--- config.mk ---
export PLATFORM = ihp-sg13g2
export DESIGN_NAME = icache_refill_ctrl_flat
export DESIGN_NICKNAME = d
export VERILOG_FILES = /design/src/rtl/icache_refill_ctrl_if.sv /design/src/rtl/icache_refill_ctrl.sv /design/src/flat_wrapper.sv
export SDC_FILE = /design/constraint.sdc
export NUM_CORES = 1
export LEC_CHECK = 0
export BUFFER_PORTS_ARGS = -buffer_cell sg13g2_buf_2
export CAP_MARGIN = 5
export CORE_MARGIN = 22
export CORE_UTILIZATION = 50
export CTS_BUF_LIST = sg13g2_buf_8
export CTS_CLUSTER_DIAMETER = 120
export DETAILED_ROUTE_END_ITERATION = 12
export GPL_ROUTABILITY_DRIVEN = 0
export PLACE_DENSITY_LB_ADDON = 0.3
export SLEW_MARGIN = 20
export SYNTH_ARGS = -nofsm -noshare
export SYNTH_HDL_FRONTEND = slang
export SYNTH_SLANG_ARGS = --single-unit
--- constraint.sdc ---
create_clock -name clk -period 3.5 [get_ports clk]
set_clock_uncertainty 0.1 [all_clocks]
set_input_delay 0.7 -clock clk [delete_from_list [all_inputs] [get_ports clk]]
set_output_delay 0.7 -clock clk [all_outputs]
set_load 0.02 [all_outputs]
--- src/rtl/icache_refill_ctrl_if.sv ---
// Refill controller bus bundle: fetch miss handshake, memory line-read port and data-SRAM write port.
// master = refill controller, slave = surrounding fetch/memory/SRAM environment.
interface icache_refill_ctrl_if #(
  parameter int unsigned XLEN  = 32,
  parameter int unsigned IDX_W = 6
);
  logic              miss_valid;
  logic [XLEN-1:0]   miss_addr;
  logic              miss_ready;
  logic              flush;

  logic              mem_req_valid;
  logic              mem_req_ready;
  logic [XLEN-1:0]   mem_req_addr;
  logic              mem_resp_valid;
  logic [63:0]       mem_resp_data;

  logic              sram_csb;
  logic              sram_web;
  logic [1:0]        sram_wmask;
  logic [IDX_W-1:0]  sram_addr;
  logic [127:0]      sram_din;

  logic              refill_busy;
  logic              refill_done;

  modport master (
    input  miss_valid, miss_addr, flush, mem_req_ready, mem_resp_valid, mem_resp_data,
    output miss_ready, mem_req_valid, mem_req_addr,
    output sram_csb, sram_web, sram_wmask, sram_addr, sram_din,
    output refill_busy, refill_done
  );

  modport slave (
    output miss_valid, miss_addr, flush, mem_req_ready, mem_resp_valid, mem_resp_data,
    input  miss_ready, mem_req_valid, mem_req_addr,
    input  sram_csb, sram_web, sram_wmask, sram_addr, sram_din,
    input  refill_busy, refill_done
  );
endinterface

--- src/rtl/icache_refill_ctrl.sv ---
// Instruction-cache line refill: accepts a miss, fetches a 128-bit line as two 64-bit beats
// and writes each half into the data SRAM; a flush drains the outstanding beats without writing.
module icache_refill_ctrl #(
  parameter int unsigned XLEN   = 32,
  parameter int unsigned IDX_W  = 6,
  parameter int unsigned OFFS_W = 4
) (
  input  logic                  clk,
  input  logic                  rst_n,
  icache_refill_ctrl_if.master  bus
);

  localparam logic [XLEN-1:0] LINE_MASK = {{(XLEN-OFFS_W){1'b1}}, {OFFS_W{1'b0}}};

  typedef enum logic [2:0] {
    S_IDLE,
    S_REQ,
    S_BEAT0,
    S_BEAT1,
    S_DRAIN
  } state_e;

  state_e             state_q, state_d;
  logic [XLEN-1:0]    line_addr_q, line_addr_d;
  logic [1:0]         beat_cnt_q, beat_cnt_d;
  logic               req_valid_q, req_valid_d;
  logic               busy_q, busy_d;
  logic               done_q, done_d;
  logic               csb_q, csb_d;
  logic               web_q, web_d;
  logic [1:0]         wmask_q, wmask_d;
  logic [IDX_W-1:0]   sram_addr_q, sram_addr_d;
  logic [127:0]       din_q, din_d;

  assign bus.miss_ready    = (state_q == S_IDLE) && !bus.flush;
  assign bus.mem_req_valid = req_valid_q;
  assign bus.mem_req_addr  = line_addr_q;
  assign bus.refill_busy   = busy_q;
  assign bus.refill_done   = done_q;
  assign bus.sram_csb      = csb_q;
  assign bus.sram_web      = web_q;
  assign bus.sram_wmask    = wmask_q;
  assign bus.sram_addr     = sram_addr_q;
  assign bus.sram_din      = din_q;

  // State and registered outputs
  always_ff @(posedge clk) begin
    if (!rst_n) begin
      state_q     <= S_IDLE;
      line_addr_q <= '0;
      beat_cnt_q  <= '0;
      req_valid_q <= 1'b0;
      busy_q      <= 1'b0;
      done_q      <= 1'b0;
      csb_q       <= 1'b1;
      web_q       <= 1'b1;
      wmask_q     <= 2'b00;
      sram_addr_q <= '0;
      din_q       <= '0;
    end else begin
      state_q     <= state_d;
      line_addr_q <= line_addr_d;
      beat_cnt_q  <= beat_cnt_d;
      req_valid_q <= req_valid_d;
      busy_q      <= busy_d;
      done_q      <= done_d;
      csb_q       <= csb_d;
      web_q       <= web_d;
      wmask_q     <= wmask_d;
      sram_addr_q <= sram_addr_d;
      din_q       <= din_d;
    end
  end

  // Next state and next registered outputs; writes are one-cycle strobes, data/index hold
  always_comb begin
    state_d     = state_q;
    line_addr_d = line_addr_q;
    beat_cnt_d  = beat_cnt_q;
    sram_addr_d = sram_addr_q;
    din_d       = din_q;
    csb_d       = 1'b1;
    web_d       = 1'b1;
    wmask_d     = 2'b00;
    done_d      = 1'b0;

    unique case (state_q)
      S_IDLE: begin
        if (bus.miss_valid && !bus.flush) begin
          state_d     = S_REQ;
          line_addr_d = bus.miss_addr & LINE_MASK;
          sram_addr_d = bus.miss_addr[OFFS_W+IDX_W-1:OFFS_W];
          beat_cnt_d  = 2'd0;
        end
      end
      S_REQ: begin
        beat_cnt_d = 2'd0;
        if (bus.flush) begin
          // A flush coinciding with the handshake still owes two beats
          state_d = bus.mem_req_ready ? S_DRAIN : S_IDLE;
        end else if (bus.mem_req_ready) begin
          state_d = S_BEAT0;
        end
      end
      S_BEAT0: begin
        if (bus.flush) begin
          state_d    = S_DRAIN;
          beat_cnt_d = bus.mem_resp_valid ? 2'd1 : 2'd0;
        end else if (bus.mem_resp_valid) begin
          state_d    = S_BEAT1;
          beat_cnt_d = 2'd1;
          csb_d      = 1'b0;
          web_d      = 1'b0;
          wmask_d    = 2'b01;
          din_d      = {bus.mem_resp_data, bus.mem_resp_data};
        end
      end
      S_BEAT1: begin
        if (bus.flush) begin
          // Last beat arriving with the flush leaves nothing to drain
          state_d    = bus.mem_resp_valid ? S_IDLE : S_DRAIN;
          beat_cnt_d = bus.mem_resp_valid ? 2'd2 : 2'd1;
        end else if (bus.mem_resp_valid) begin
          state_d    = S_IDLE;
          beat_cnt_d = 2'd2;
          csb_d      = 1'b0;
          web_d      = 1'b0;
          wmask_d    = 2'b10;
          din_d      = {bus.mem_resp_data, bus.mem_resp_data};
          done_d     = 1'b1;
        end
      end
      S_DRAIN: begin
        if (bus.mem_resp_valid) begin
          beat_cnt_d = beat_cnt_q + 2'd1;
          if (beat_cnt_q != 2'd0) begin
            state_d = S_IDLE;
          end
        end
      end
      default: state_d = S_IDLE;
    endcase

    req_valid_d = (state_d == S_REQ);
    busy_d      = (state_d != S_IDLE);
  end

endmodule

--- src/flat_wrapper.sv ---
// flat-port wrapper written by rule: the top's interface ports become plain ports
module icache_refill_ctrl_flat 
#(
  parameter int unsigned XLEN   = 32,
  parameter int unsigned IDX_W  = 6,
  parameter int unsigned OFFS_W = 4
)
  (clk, rst_n, bus_miss_valid, bus_miss_addr, bus_flush, bus_mem_req_ready, bus_mem_resp_valid, bus_mem_resp_data, bus_miss_ready, bus_mem_req_valid, bus_mem_req_addr, bus_sram_csb, bus_sram_web, bus_sram_wmask, bus_sram_addr, bus_sram_din, bus_refill_busy, bus_refill_done);
  icache_refill_ctrl_if #(.XLEN(XLEN), .IDX_W(IDX_W)) bus_i ();
  input  logic clk;
  input  logic rst_n;
  input wire logic [$bits(bus_i.miss_valid)-1:0] bus_miss_valid;
  input wire logic [$bits(bus_i.miss_addr)-1:0] bus_miss_addr;
  input wire logic [$bits(bus_i.flush)-1:0] bus_flush;
  input wire logic [$bits(bus_i.mem_req_ready)-1:0] bus_mem_req_ready;
  input wire logic [$bits(bus_i.mem_resp_valid)-1:0] bus_mem_resp_valid;
  input wire logic [$bits(bus_i.mem_resp_data)-1:0] bus_mem_resp_data;
  output wire logic [$bits(bus_i.miss_ready)-1:0] bus_miss_ready;
  output wire logic [$bits(bus_i.mem_req_valid)-1:0] bus_mem_req_valid;
  output wire logic [$bits(bus_i.mem_req_addr)-1:0] bus_mem_req_addr;
  output wire logic [$bits(bus_i.sram_csb)-1:0] bus_sram_csb;
  output wire logic [$bits(bus_i.sram_web)-1:0] bus_sram_web;
  output wire logic [$bits(bus_i.sram_wmask)-1:0] bus_sram_wmask;
  output wire logic [$bits(bus_i.sram_addr)-1:0] bus_sram_addr;
  output wire logic [$bits(bus_i.sram_din)-1:0] bus_sram_din;
  output wire logic [$bits(bus_i.refill_busy)-1:0] bus_refill_busy;
  output wire logic [$bits(bus_i.refill_done)-1:0] bus_refill_done;
  assign bus_i.miss_valid = bus_miss_valid;
  assign bus_i.miss_addr = bus_miss_addr;
  assign bus_i.flush = bus_flush;
  assign bus_i.mem_req_ready = bus_mem_req_ready;
  assign bus_i.mem_resp_valid = bus_mem_resp_valid;
  assign bus_i.mem_resp_data = bus_mem_resp_data;
  assign bus_miss_ready = bus_i.miss_ready;
  assign bus_mem_req_valid = bus_i.mem_req_valid;
  assign bus_mem_req_addr = bus_i.mem_req_addr;
  assign bus_sram_csb = bus_i.sram_csb;
  assign bus_sram_web = bus_i.sram_web;
  assign bus_sram_wmask = bus_i.sram_wmask;
  assign bus_sram_addr = bus_i.sram_addr;
  assign bus_sram_din = bus_i.sram_din;
  assign bus_refill_busy = bus_i.refill_busy;
  assign bus_refill_done = bus_i.refill_done;
  icache_refill_ctrl #(.XLEN(XLEN), .IDX_W(IDX_W), .OFFS_W(OFFS_W)) u_core (.clk(clk), .rst_n(rst_n), .bus(bus_i));
endmodule
; ---- Word-level counts from Yosys, hierarchy flattened
; Index checks and enable logic that the tools add are counted.
[word_totals]
ff_bits = 173
in_bits = 102
out_inout_bits = 174
wordCells = 64
[op_classes]
add_sub_neg = 1
n_eq_ne = 9
muxes = 27
bitwise_logic = 4
reduce_logical = 13
[ops]
columns = cell, count
row1 = 3-bit 2-to-1 mux, 11
row2 = 2-bit 2-to-1 mux, 10
row3 = 3-bit one-hot mux with 5 select lines, 1
row4 = 2-bit one-hot mux with 5 select lines, 1
row5 = 3-bit by 1-bit == test with 1-bit output (second input constant), 2
row6 = 3-bit by 2-bit == test with 1-bit output (second input constant), 2
row7 = 3-bit inequality test (second input constant), 2
row8 = 3-bit OR reduction, 2
row9 = 5-bit AND reduction, 1
row10 = 5-bit nonzero test, 1
row11 = 2-bit inequality test (second input constant), 2
row12 = 1-bit NOT, 4
row13 = 2-bit one-hot mux with 2 select lines, 1
row14 = 3-bit == test (second input constant), 1
row15 = 3-bit logical NOT, 1
row16 = 1-bit 2-to-1 mux, 3
row17 = 3-bit AND reduction, 1
row18 = 3-bit nonzero test, 1
row19 = 2-bit by 1-bit adder with 2-bit output (second input constant), 1
row20 = 1-bit logical AND, 2
row21 = 2-bit AND reduction, 1
row22 = 2-bit nonzero test, 1
row23 = 2-bit OR reduction, 1
row24 = 1-bit logical NOT, 1

; ---- Depth between registers and ports, before layout
; Gate-level depths: netlist of the first run.
[logic_depth]
ltp_word = 5
mapped_depth = 7
mapped_depth_nobuf = 4

; ---- Worst setup path after synthesis of the first run
; OpenSTA, ideal clock, no wires.
[synth_path]
path_type = input to output
start = input port bus_flush
end = output port bus_miss_ready
t_arrival_ns = 1.079
required_ns = 2.700
slack_ns = 1.621
cell_stages = 2
path_buffers = 1
path_cell_list = nor4_2 -> buf_1
[synth_via]
elab_chain_len = 2
[synth_lines]
columns = item, line_no
row1 = "start, declared", flat_wrapper.sv:14  ; input wire logic [$bits(bus_i.flush)-1:0] bus_flush;
row2 = 1-bit logical NOT, icache_refill_ctrl.sv:35  ; assign bus.miss_ready = (state_q == S_IDLE) && !bus.flush;
row3 = 1-bit logical AND, icache_refill_ctrl.sv:35
row4 = "end, declared", flat_wrapper.sv:18  ; output wire logic [$bits(bus_i.miss_ready)-1:0] bus_miss_ready;
; Every way passes these cells.

; ---- Final worst setup path of the first run
; Ends and elaborated chain as after synthesis.

==> reports/qor.csv, run 1 <==
metric,value,unit
total power per unit cell area,204,mW/mm^2
die area,0.0316,mm^2
number of max-fanout violations in the final report,1,
Avg WL per Cell,25.2,um
wire length on Metal2,12.5,mm
Routed WL,22.2,mm
outcome,finished with violations,
clock buffer depth,2,
die height,178,um
deepest level of the CTS H-tree,4,
setup violation total in the final timing report,0,
normalized max-slew margin,91.1,%
TritonCTS clock tree,done,
TritonCTS Buffers,17,
switching share of power,16.1,%
clock root buffer master,buf_8,
max frequency,0.500,GHz
layout net count,977,
Clock Latency Late Sink,0.22,ns
vias per cell,4.98,
fraction of power consumed by the clock network,27.0,%
Tcrit/Tclk final,57.2,%
number of slew-limit violations in the final report,0,
Synth cell types,31,
CP cell instances,buf_2 > nor4_2 > buf_2,
Combinational Power Share,6.2,%
first-pass GRT wire length,32.8,mm
required time of the worst setup path,2.70,ns
Placement Cell Area,0.0115,mm^2
ratio of cells with drive above 1 in the final layout,32.7,%
cell family with the largest share of critical-path delay,buffers and inverters,
pin count of the biggest net entering global routing,17,
dominant synthesized flop cell,dfrbpq_1,
sum of net half-perimeters after detailed placement,18.8,mm
antenna cell count,0,
Iteration-0 DRC Markers,214,
total internal power,2040,uW
register area share after synthesis,56.4,%
Worst Setup Path Type,primary input to primary output,
synthesized area per cell,16.4,um^2
most common cell type on the critical path,buf_2,
setup TNS,0,ns
global-route usage over all layers,9.27,%
global route overflow,0,
transition time at the pin with the least slew margin,0.223,ns
# clock sinks,103,
port buffer count,267,
post-route minimum period,2.00,ns
die extent in x,178,um
Post-Syn Area,0.00894,mm^2
via total after detailed routing,4392,
Post-Layout Inst Area,0.0119,mm^2
core area,0.0177,mm^2
failing checks,max-fanout violations,
worst-path cell with the longest stage delay,nor4_2,
Net Switching,391,uW
number of hold buffers added after CTS,0,
number of flip-flops and latches in the synthesized netlist,103,
number of instances in the synthesized netlist,545,
P_leak,0.424,uW
register clock-pin slew on the reported worst setup and hold paths,0.03,ns
count of standard-cell rows,35,
endpoint class of the critical path,primary output,
Ports,276,
well-tap cell count,0,
Metal3 WL,9.40,mm
register share of total power,66.8,%
starting utilization of the core area,50.7,%
filler cell count in the final layout,877,
CP Launch Type,primary input,
count of final hold-check violations,0,
Highest Signal Layer,Metal4,
number of instances resized during post-cts repair,0,
Max Cap Viol,0,
Critical Path Fanout Max,8,
CP arrival,1.20,ns
worst hold path class,flip-flop to flip-flop,
vias in the first global route,4567,
number of post-CTS setup repair buffers,0,
Max VDD drop,0.00173,V
number of buffer and inverter stages on the critical path,2,
Detail Route Metal4 WL,320,um
remaining antenna violation count,0,
initial antenna violation count,0,
Yosys warning total,1,
first drt pass iteration count,4,
layout-stage area growth over the synthesis result,33.5,%
final routed DRC violation total,0,
worst stage delay on the critical path,0.22,ns
setup repair after global routing missed its margin,no,
tightest hold or removal path, cell delays in order, from the launching register on:
cell and delay (ns):
dfrbpq_1 0.18, nand2_1 0.03, a21oi_1 0.05
layout by cell type, fill, tap and decap left out, types with 2 or more instances in the layout:
cell type,instances
o21ai_1,3
a21o_1,2
dfrbpq_1,103
inv_1,13
nor3_1,2
nand2_2,2
a22oi_1,3
tiehi,103
nand3_1,29
a221oi_1,2
or2_1,2
nor2b_1,7
and3_1,5
buf_8,17
buf_1,49
and2_1,2
nand2b_1,65
nor4_1,2
buf_2,267
nand4_1,2
tielo,4
a21oi_1,94
nor2_1,5
nand2_1,93
worst paths after layout:
path                                    start                     endpoint  slack (ns)  cells past startpoint
hold reg to reg   u_core.bus.mem_req_addr[27]  u_core.bus.mem_req_addr[27]        0.20                      2
setup / recovery                    bus_flush               bus_miss_ready        1.50                      3
hold / removal    u_core.bus.mem_req_addr[27]  u_core.bus.mem_req_addr[27]        0.20                      2
setup reg to reg            u_core.state_q[1]      u_core.bus.sram_din[94]        1.67                      8
Yosys cell counts, drive strengths merged (2+ instances only):
master / count / area (um^2)
buf: 110 / 992
dfrbpq: 103 / 5050
nand2: 95 / 697
a21oi: 94 / 853
nand2b: 65 / 590
nand3: 29 / 263
nor2b: 8 / 76.2
and3: 5 / 63.5
nor2: 5 / 36.3
inv: 4 / 21.8
a22oi: 3 / 32.5
nor4: 3 / 43.5
o21ai: 3 / 27.2
a21o: 2 / 25.4
a221oi: 2 / 29.0
and2: 2 / 18.1
nand4: 2 / 21.8
nor3: 2 / 18.1
or2: 2 / 18.1
layout make-up:
class / count / area, um^2 / area share, %
tie cells: 107 / 777 / 6.50
flip-flops and latches: 103 / 5050 / 42.3
repair buffers: 316 / 2780 / 23.3
clock buffers: 17 / 401 / 3.36
multi-input cells: 326 / 2870 / 24.0
clock inverters: 9 / 49.0 / 0.410
inverters: 4 / 21.8 / 0.182
per-stage QoR:
| stage | power [uW] | instances | hold slack [ns] | setup slack (ns) | utilization, % |
|---|---|---|---|---|---|
| final | 2430 | 882 | 0.198 | 1.50 | 67.6 |
| after global placement | 1790 | 856 | 0.187 | 1.36 | 65.1 |
| after CTS | 2450 | 882 | 0.200 | 1.49 | 67.6 |
| after floorplan | 1720 | 650 | 0.238 | 1.62 | - |
| after detailed placement | 1790 | 856 | 0.191 | 1.32 | 65.1 |
| after global routing | 2500 | 882 | 0.214 | 1.43 | 67.6 |
kinds of logic (layout without fill, tap and decap cells):
kind of cell    Yosys count  after routing  synth area share [%]
buf+inv                 114            346                  11.3
other cells               2            107                 0.162
xor+xnor                  2              2                 0.325
flops                   103            103                  56.4
simple gates            220            220                  20.9
compound gates          104            104                  10.8
sequential cells by signal, summed over array words and instances, names as in the netlist:
register and cells:
u_core.bus.mem_req_valid 1, u_core.bus.refill_busy 1, u_core.bus.sram_din 64, u_core.bus.mem_req_addr 23, u_core.bus.sram_addr 5, u_core.beat_cnt_q 2, u_core.bus.refill_done 1, u_core.state_q 3
u_core.bus.sram_csb 1, u_core.bus.sram_wmask 2
power groups by stage:
| stage | Combinational [uW] | Clock [uW] | Sequential [uW] |
|---|---|---|---|
| 2_1_floorplan | 69.2 | 0 | 1650 |
| 3_3_place_gp | 145 | 0 | 1640 |
| 3_5_place_dp | 149 | 0 | 1640 |
| 4_1_cts | 150 | 675 | 1630 |
| 5_1_grt | 168 | 711 | 1630 |
| 6_report | 152 | 656 | 1630 |
per-layer routing:
metal	GRT usage, %	vias to the layer above
Metal5	0	-
Metal2	24.6	1944
Metal4	0.0290	0
Metal1	-	2358
Metal3	13.7	90
Power figures use the tool's default switching activity.
==> run 2: changes to the inputs <==
CORE_UTILIZATION = 44   (was 50)
clock period = 1.67 ns   (was 3.5 ns; I/O delays follow)
==> reports/qor.csv, run 2 (synthesis gave the netlist of run 1 again) <==
metric,value,unit,change
outcome,finished with violations,,
failing checks,max-fanout violations,,
Power Total,5090,uW,+110%
Net Switching,797,uW,+100%
filler cell count in the final layout,1104,,+26%
number of hold buffers added after CTS,0,,unchanged
ratio of cells with drive above 1 in the final layout,33.5,%,+0.83 points
die extent in x,187,um,+5.0%
Tcrit/Tclk final,86.9,%,
Worst Setup Path Type,flip-flop to flip-flop,,
Max VDD drop,0.00813,V,+370%
max frequency,0.689,GHz,
vias in the first global route,4521,,-1.0%
Placement Cell Area,0.0117,mm^2,+2.0%
setup repair after global routing missed its margin,no,,
first drt pass iteration count,4,,unchanged
via total after detailed routing,4410,,+0.41%
count of final hold-check violations,0,,unchanged
global-route usage over all layers,8.53,%,-0.74 points
initial antenna violation count,0,,unchanged
required time of the worst setup path,1.68,ns,-1.02 ns
P_leak,0.538,uW,+27%
first-pass GRT wire length,32.9,mm,+0.24%
well-tap cell count,0,,unchanged
Detail Route Metal4 WL,287,um,-10%
switching share of power,15.7,%,-0.39 points
TritonCTS clock tree,done,,
antenna cell count,0,,unchanged
port buffer count,267,,unchanged
sum of net half-perimeters after detailed placement,19.6,mm,+3.8%
count of standard-cell rows,37,,+5.7%
Metal3 WL,9.51,mm,+1.2%
Avg WL per Cell,25.2,um,+0.23%
die height,187,um,+5.0%
Clock Latency Late Sink,0.23,ns,about the same
Iteration-0 DRC Markers,243,,+14%
most common library cell in the layout ignoring fill and taps,buf_2,,
CP Launch Type,flip-flop,,
endpoint class of the critical path,flip-flop,,
Routed WL,22.8,mm,+2.8%
layout net count,1000,,+2.4%
Max Cap Viol,0,,unchanged
pin count of the biggest net entering global routing,17,,unchanged
register share of total power,67.0,%,+0.2 points
fraction of power consumed by the clock network,26.6,%,-0.4 points
"flip-flop count of the largest register, all copies and words added",64,,unchanged
number of slew-limit violations in the final report,0,,unchanged
remaining antenna violation count,0,,unchanged
transition time at the pin with the least slew margin,0.221,ns,-0.00195 ns
core area,0.0199,mm^2,+13%
setup violation total in the final timing report,0,,unchanged
total power per unit cell area,417,mW/mm^2,+100%
starting utilization of the core area,45.0,%,-5.7 points
global route overflow,0,,unchanged
most frequent cells in the layout,"buf_2 (277), dfrbpq_1 (103), tiehi (103)",,
deepest level of the CTS H-tree,4,,unchanged
clock buffer depth,2,,unchanged
post-route minimum period,1.45,ns,
total internal power,4290,uW,+110%
CP arrival,1.46,ns,+0.26 ns
clock root buffer master,buf_8,,
wire length on Metal2,13.0,mm,+4.4%
number of max-fanout violations in the final report,1,,unchanged
TritonCTS Buffers,17,,unchanged
Ports,276,,unchanged
worst hold path class,primary input to flip-flop,,
layout-stage area growth over the synthesis result,36.2,%,
reg2reg setup slack,0.22,ns,-1.45 ns
Post-Layout Inst Area,0.0122,mm^2,+2.0%
vias per cell,4.87,,-2.1%
register clock-pin slew on the reported worst setup and hold paths,0.03,ns,about the same
die area,0.0348,mm^2,+10%
final routed DRC violation total,0,,unchanged
Combinational Power Share,6.4,%,+0.2 points
normalized max-slew margin,91.2,%,about the same
Critical Path Fanout Max,8,,unchanged
fraction of the core area covered by cells at the end of the flow,61.3,%,-6.3 points
# clock sinks,103,,unchanged
-- run 2: changes by cell type in the layout (fill, tap and decap cells not counted), sizes merged --
cell / previous run / this run
buf: 333 / 356
-- run 2: repair_timing --
item,CTS,global route
resized for setup,0,1
setup buffers,0,1
endpoints found under the setup margin,0,12
-- run 2: area by class of cell --
type	instances	area (um^2)	share of cell area (%)
multi-input cells	326	2870	23.5
flip-flops and latches	103	5050	41.4
clock inverters	9	49.0	0.402
inverters	4	21.8	0.179
tie cells	107	777	6.37
repair buffers	339	3020	24.8
clock buffers	17	401	3.29
-- run 2: power groups by stage --
stage,clock [uW],combinational [uW],sequential (uW)
6_report,1350,325,3410
4_1_cts,1390,321,3410
2_1_floorplan,0,145,3460
3_5_place_dp,0,320,3440
3_3_place_gp,0,314,3440
5_1_grt,1470,360,3410
-- run 2: worst max-delay path: stages (launching register included) --
cell,delay [ns]
dfrbpq_1,0.26
nor2b_2,0.21
and3_2,0.18
buf_2,0.14
buf_2,0.14
buf_1,0.14
nand2b_1,0.10
a21oi_1,0.06
-- run 2: per-layer routing --
metal	track usage (%)	up-vias	share of wire (%)
Metal3	12.4	63	42
Metal5	0	-	0
Metal1	-	2404	-
Metal4	0	0	1.3
Metal2	23.0	1943	57
-- run 2: path summary, 6_finish.rpt --
| check | startpoint | cells after the start | end |
|---|---|---|---|
| setup / recovery | u_core.state_q[1] | 7 | u_core.bus.sram_din[98] |
| hold reg to reg | u_core.bus.mem_req_addr[17] | 2 | u_core.bus.mem_req_addr[17] |
| setup reg to reg | u_core.state_q[1] | 7 | u_core.bus.sram_din[98] |
| hold / removal | bus_mem_resp_data[28] | 3 | u_core.bus.sram_din[92] |
-- run 2: stage by stage --
stage          setup slack [ns]  hold slack, ns    TNS [ns]  instances
3_3_place_gp              0.184           0.185           0        876
6_report                  0.219           0.175           0        905
5_1_grt                  0.0943           0.155           0        905
4_1_cts                  0.0157           0.153           0        904
2_1_floorplan             0.523           0.238           0        650
3_5_place_dp         -0.0000676           0.191  -0.0000676        878
==> run 3: changes to the inputs <==
CORE_UTILIZATION = 35   (was 44)
==> reports/qor.csv, run 3 (synthesis gave the netlist of run 1 again) <==
metric,value,unit,change
outcome,finished with violations,,
failing checks,max-fanout violations,,
required time of the worst setup path,1.68,ns,about the same
CP arrival,1.52,ns,+0.06 ns
worst hold path class,primary input to flip-flop,,
P_leak,0.876,uW,+63%
deepest level of the CTS H-tree,4,,unchanged
total power per unit cell area,420,mW/mm^2,+0.61%
Avg WL per Cell,24.8,um,-1.6%
die extent in x,204,um,+9.3%
transition time at the pin with the least slew margin,0.256,ns,+0.0352 ns
Worst Setup Slack post-DPL,0.0334,ns,+0.0335 ns
final routed DRC violation total,0,,unchanged
critical hold path startpoint,bus_mem_resp_data[59],,
Max Cap Viol,0,,unchanged
setup repair after global routing missed its margin,no,,
first drt pass iteration count,4,,unchanged
post-route minimum period,1.51,ns,+0.0627 ns
via total after detailed routing,4312,,-2.2%
Clock Latency Late Sink,0.23,ns,about the same
well-tap cell count,0,,unchanged
Worst Setup Path Type,flip-flop to flip-flop,,
number of slew-limit violations in the final report,0,,unchanged
# clock sinks,103,,unchanged
smallest setup slack after layout,0.156,ns,-0.0627 ns
most frequent cells in the layout,"buf_2 (276), dfrbpq_1 (103), tiehi (103)",,
worst stage delay on the critical path,0.25,ns,about the same
normalized max-slew margin,89.8,%,-1.4 points
first-pass GRT wire length,32.6,mm,-0.96%
max frequency,0.661,GHz,-4.1%
clock buffer depth,2,,unchanged
register clock-pin slew on the reported worst setup and hold paths,0.03,ns,about the same
starting utilization of the core area,35.3,%,-9.7 points
endpoint class of the critical path,flip-flop,,
setup violation total in the final timing report,0,,unchanged
Ports,276,,unchanged
clock root buffer master,buf_8,,
Max VDD drop,0.0125,V,+54%
vias per cell,4.82,,-1.0%
length in cells of the worst reg-to-reg path,7,,unchanged
global-route usage over all layers,7.04,%,-1.5 points
number of cells on the worst hold path,3,,unchanged
CP cell instances,nor2b_2 > and3_2 > buf_8 > buf_1 > buf_1 > nand2b_1 > a21oi_1,,
Routed WL,22.2,mm,-2.8%
worst-path cell with the longest stage delay,dfrbpq_1,,
Tcrit/Tclk final,90.6,%,+3.8 points
final hold slack,0.168,ns,-0.00662 ns
ratio of cells with drive above 1 in the final layout,33.9,%,+0.41 points
global route overflow,0,,unchanged
reg2reg setup slack,0.16,ns,-0.06 ns
number of max-fanout violations in the final report,1,,unchanged
most common library cell in the layout ignoring fill and taps,buf_2,,
number of hold buffers added after CTS,0,,unchanged
count of final hold-check violations,0,,unchanged
terminating pin of the worst hold path,u_core.bus.sram_din[123],,
most common cell type on the critical path,buf_1,,
core area,0.0253,mm^2,+27%
TritonCTS clock tree,done,,
initial antenna violation count,0,,unchanged
die height,204,um,+9.3%
Iteration-0 DRC Markers,143,,-41%
count of standard-cell rows,42,,+14%
pin count of the biggest net entering global routing,17,,unchanged
TritonCTS Buffers,17,,unchanged
vias in the first global route,4584,,+1.4%
layout net count,989,,-1.1%
port buffer count,267,,unchanged
Critical R2R Capture,u_core.bus.sram_din[86],,
worst flop-to-flop path startpoint,u_core.state_q[1],,
CP Launch Type,flip-flop,,
sum of net half-perimeters after detailed placement,18.7,mm,-4.4%
setup TNS,0,ns,unchanged
remaining antenna violation count,0,,unchanged
die area,0.0416,mm^2,+19%
Critical Path Fanout Max,8,,unchanged
layout-stage area growth over the synthesis result,35.6,%,
antenna cell count,0,,unchanged
"flip-flop count of the largest register, all copies and words added",64,,unchanged
## run 3: metal layers
metal / up-vias / global-route usage (%) / wire length [um]
Metal1: 2386 / - / -
Metal2: 1899 / 17.4 / 12000
Metal3: 25 / 11.4 / 10000
Metal4: 2 / 0 / 149
Metal5: - / 0 / 18
## run 3: metrics by stage
stage	area (um^2)	instances	total power, uW	utilization (%)
3_5_place_dp	11700	868	3760	46.1
6_report	12100	894	5090	47.9
4_1_cts	12100	894	5150	47.9
5_1_grt	12100	894	5270	47.9
3_3_place_gp	11700	867	3760	46.1
2_1_floorplan	9710	650	3610	-
## run 3: how the worst max path moves through the flow
stage                       from                          end  slack (ns)  cells after the start
2_1_floorplan          bus_flush               bus_miss_ready        0.52                      2
3_3_place_gp           bus_flush  u_core.bus.mem_req_addr[22]        0.15                      6
3_5_place_dp           bus_flush      u_core.bus.sram_din[86]        0.03                      8
4_1_cts        u_core.state_q[1]      u_core.bus.sram_din[86]        0.05                      7
5_1_grt        u_core.state_q[1]      u_core.bus.sram_din[86]       0.003                      7
6_report       u_core.state_q[1]      u_core.bus.sram_din[86]        0.16                      7
## run 3: area by class of cell
class                      count  area (um^2)
tie                          107          777
fill                        1559        13200
inverter                       4         21.8
timing repair buffer         328         2960
clock buffer                  17          401
multi-input combinational    326         2870
clock inverter                 9         49.0
sequential                   103         5050
## run 3: worst max-delay path, delay by kind of cell, from the launching register on
kind / cells / cell delay, ns
AND/OR/NAND/NOR: 3 / 0.54
flip-flops: 1 / 0.25
buffers and inverters: 3 / 0.43
AO/OA/AOI/OAI: 1 / 0.06
## run 3: timing repair
action,4_1_cts,5_1_grt
gates resized for setup,0,1
setup endpoints to repair,0,14
setup buffers,0,0
## run 3: power by group
| group | internal [uW] | switching (uW) | total, uW |
|---|---|---|---|
| Combinational | 135 | 185 | 320 |
| Sequential | 3390 | 17.6 | 3410 |
| Clock | 758 | 605 | 1360 |
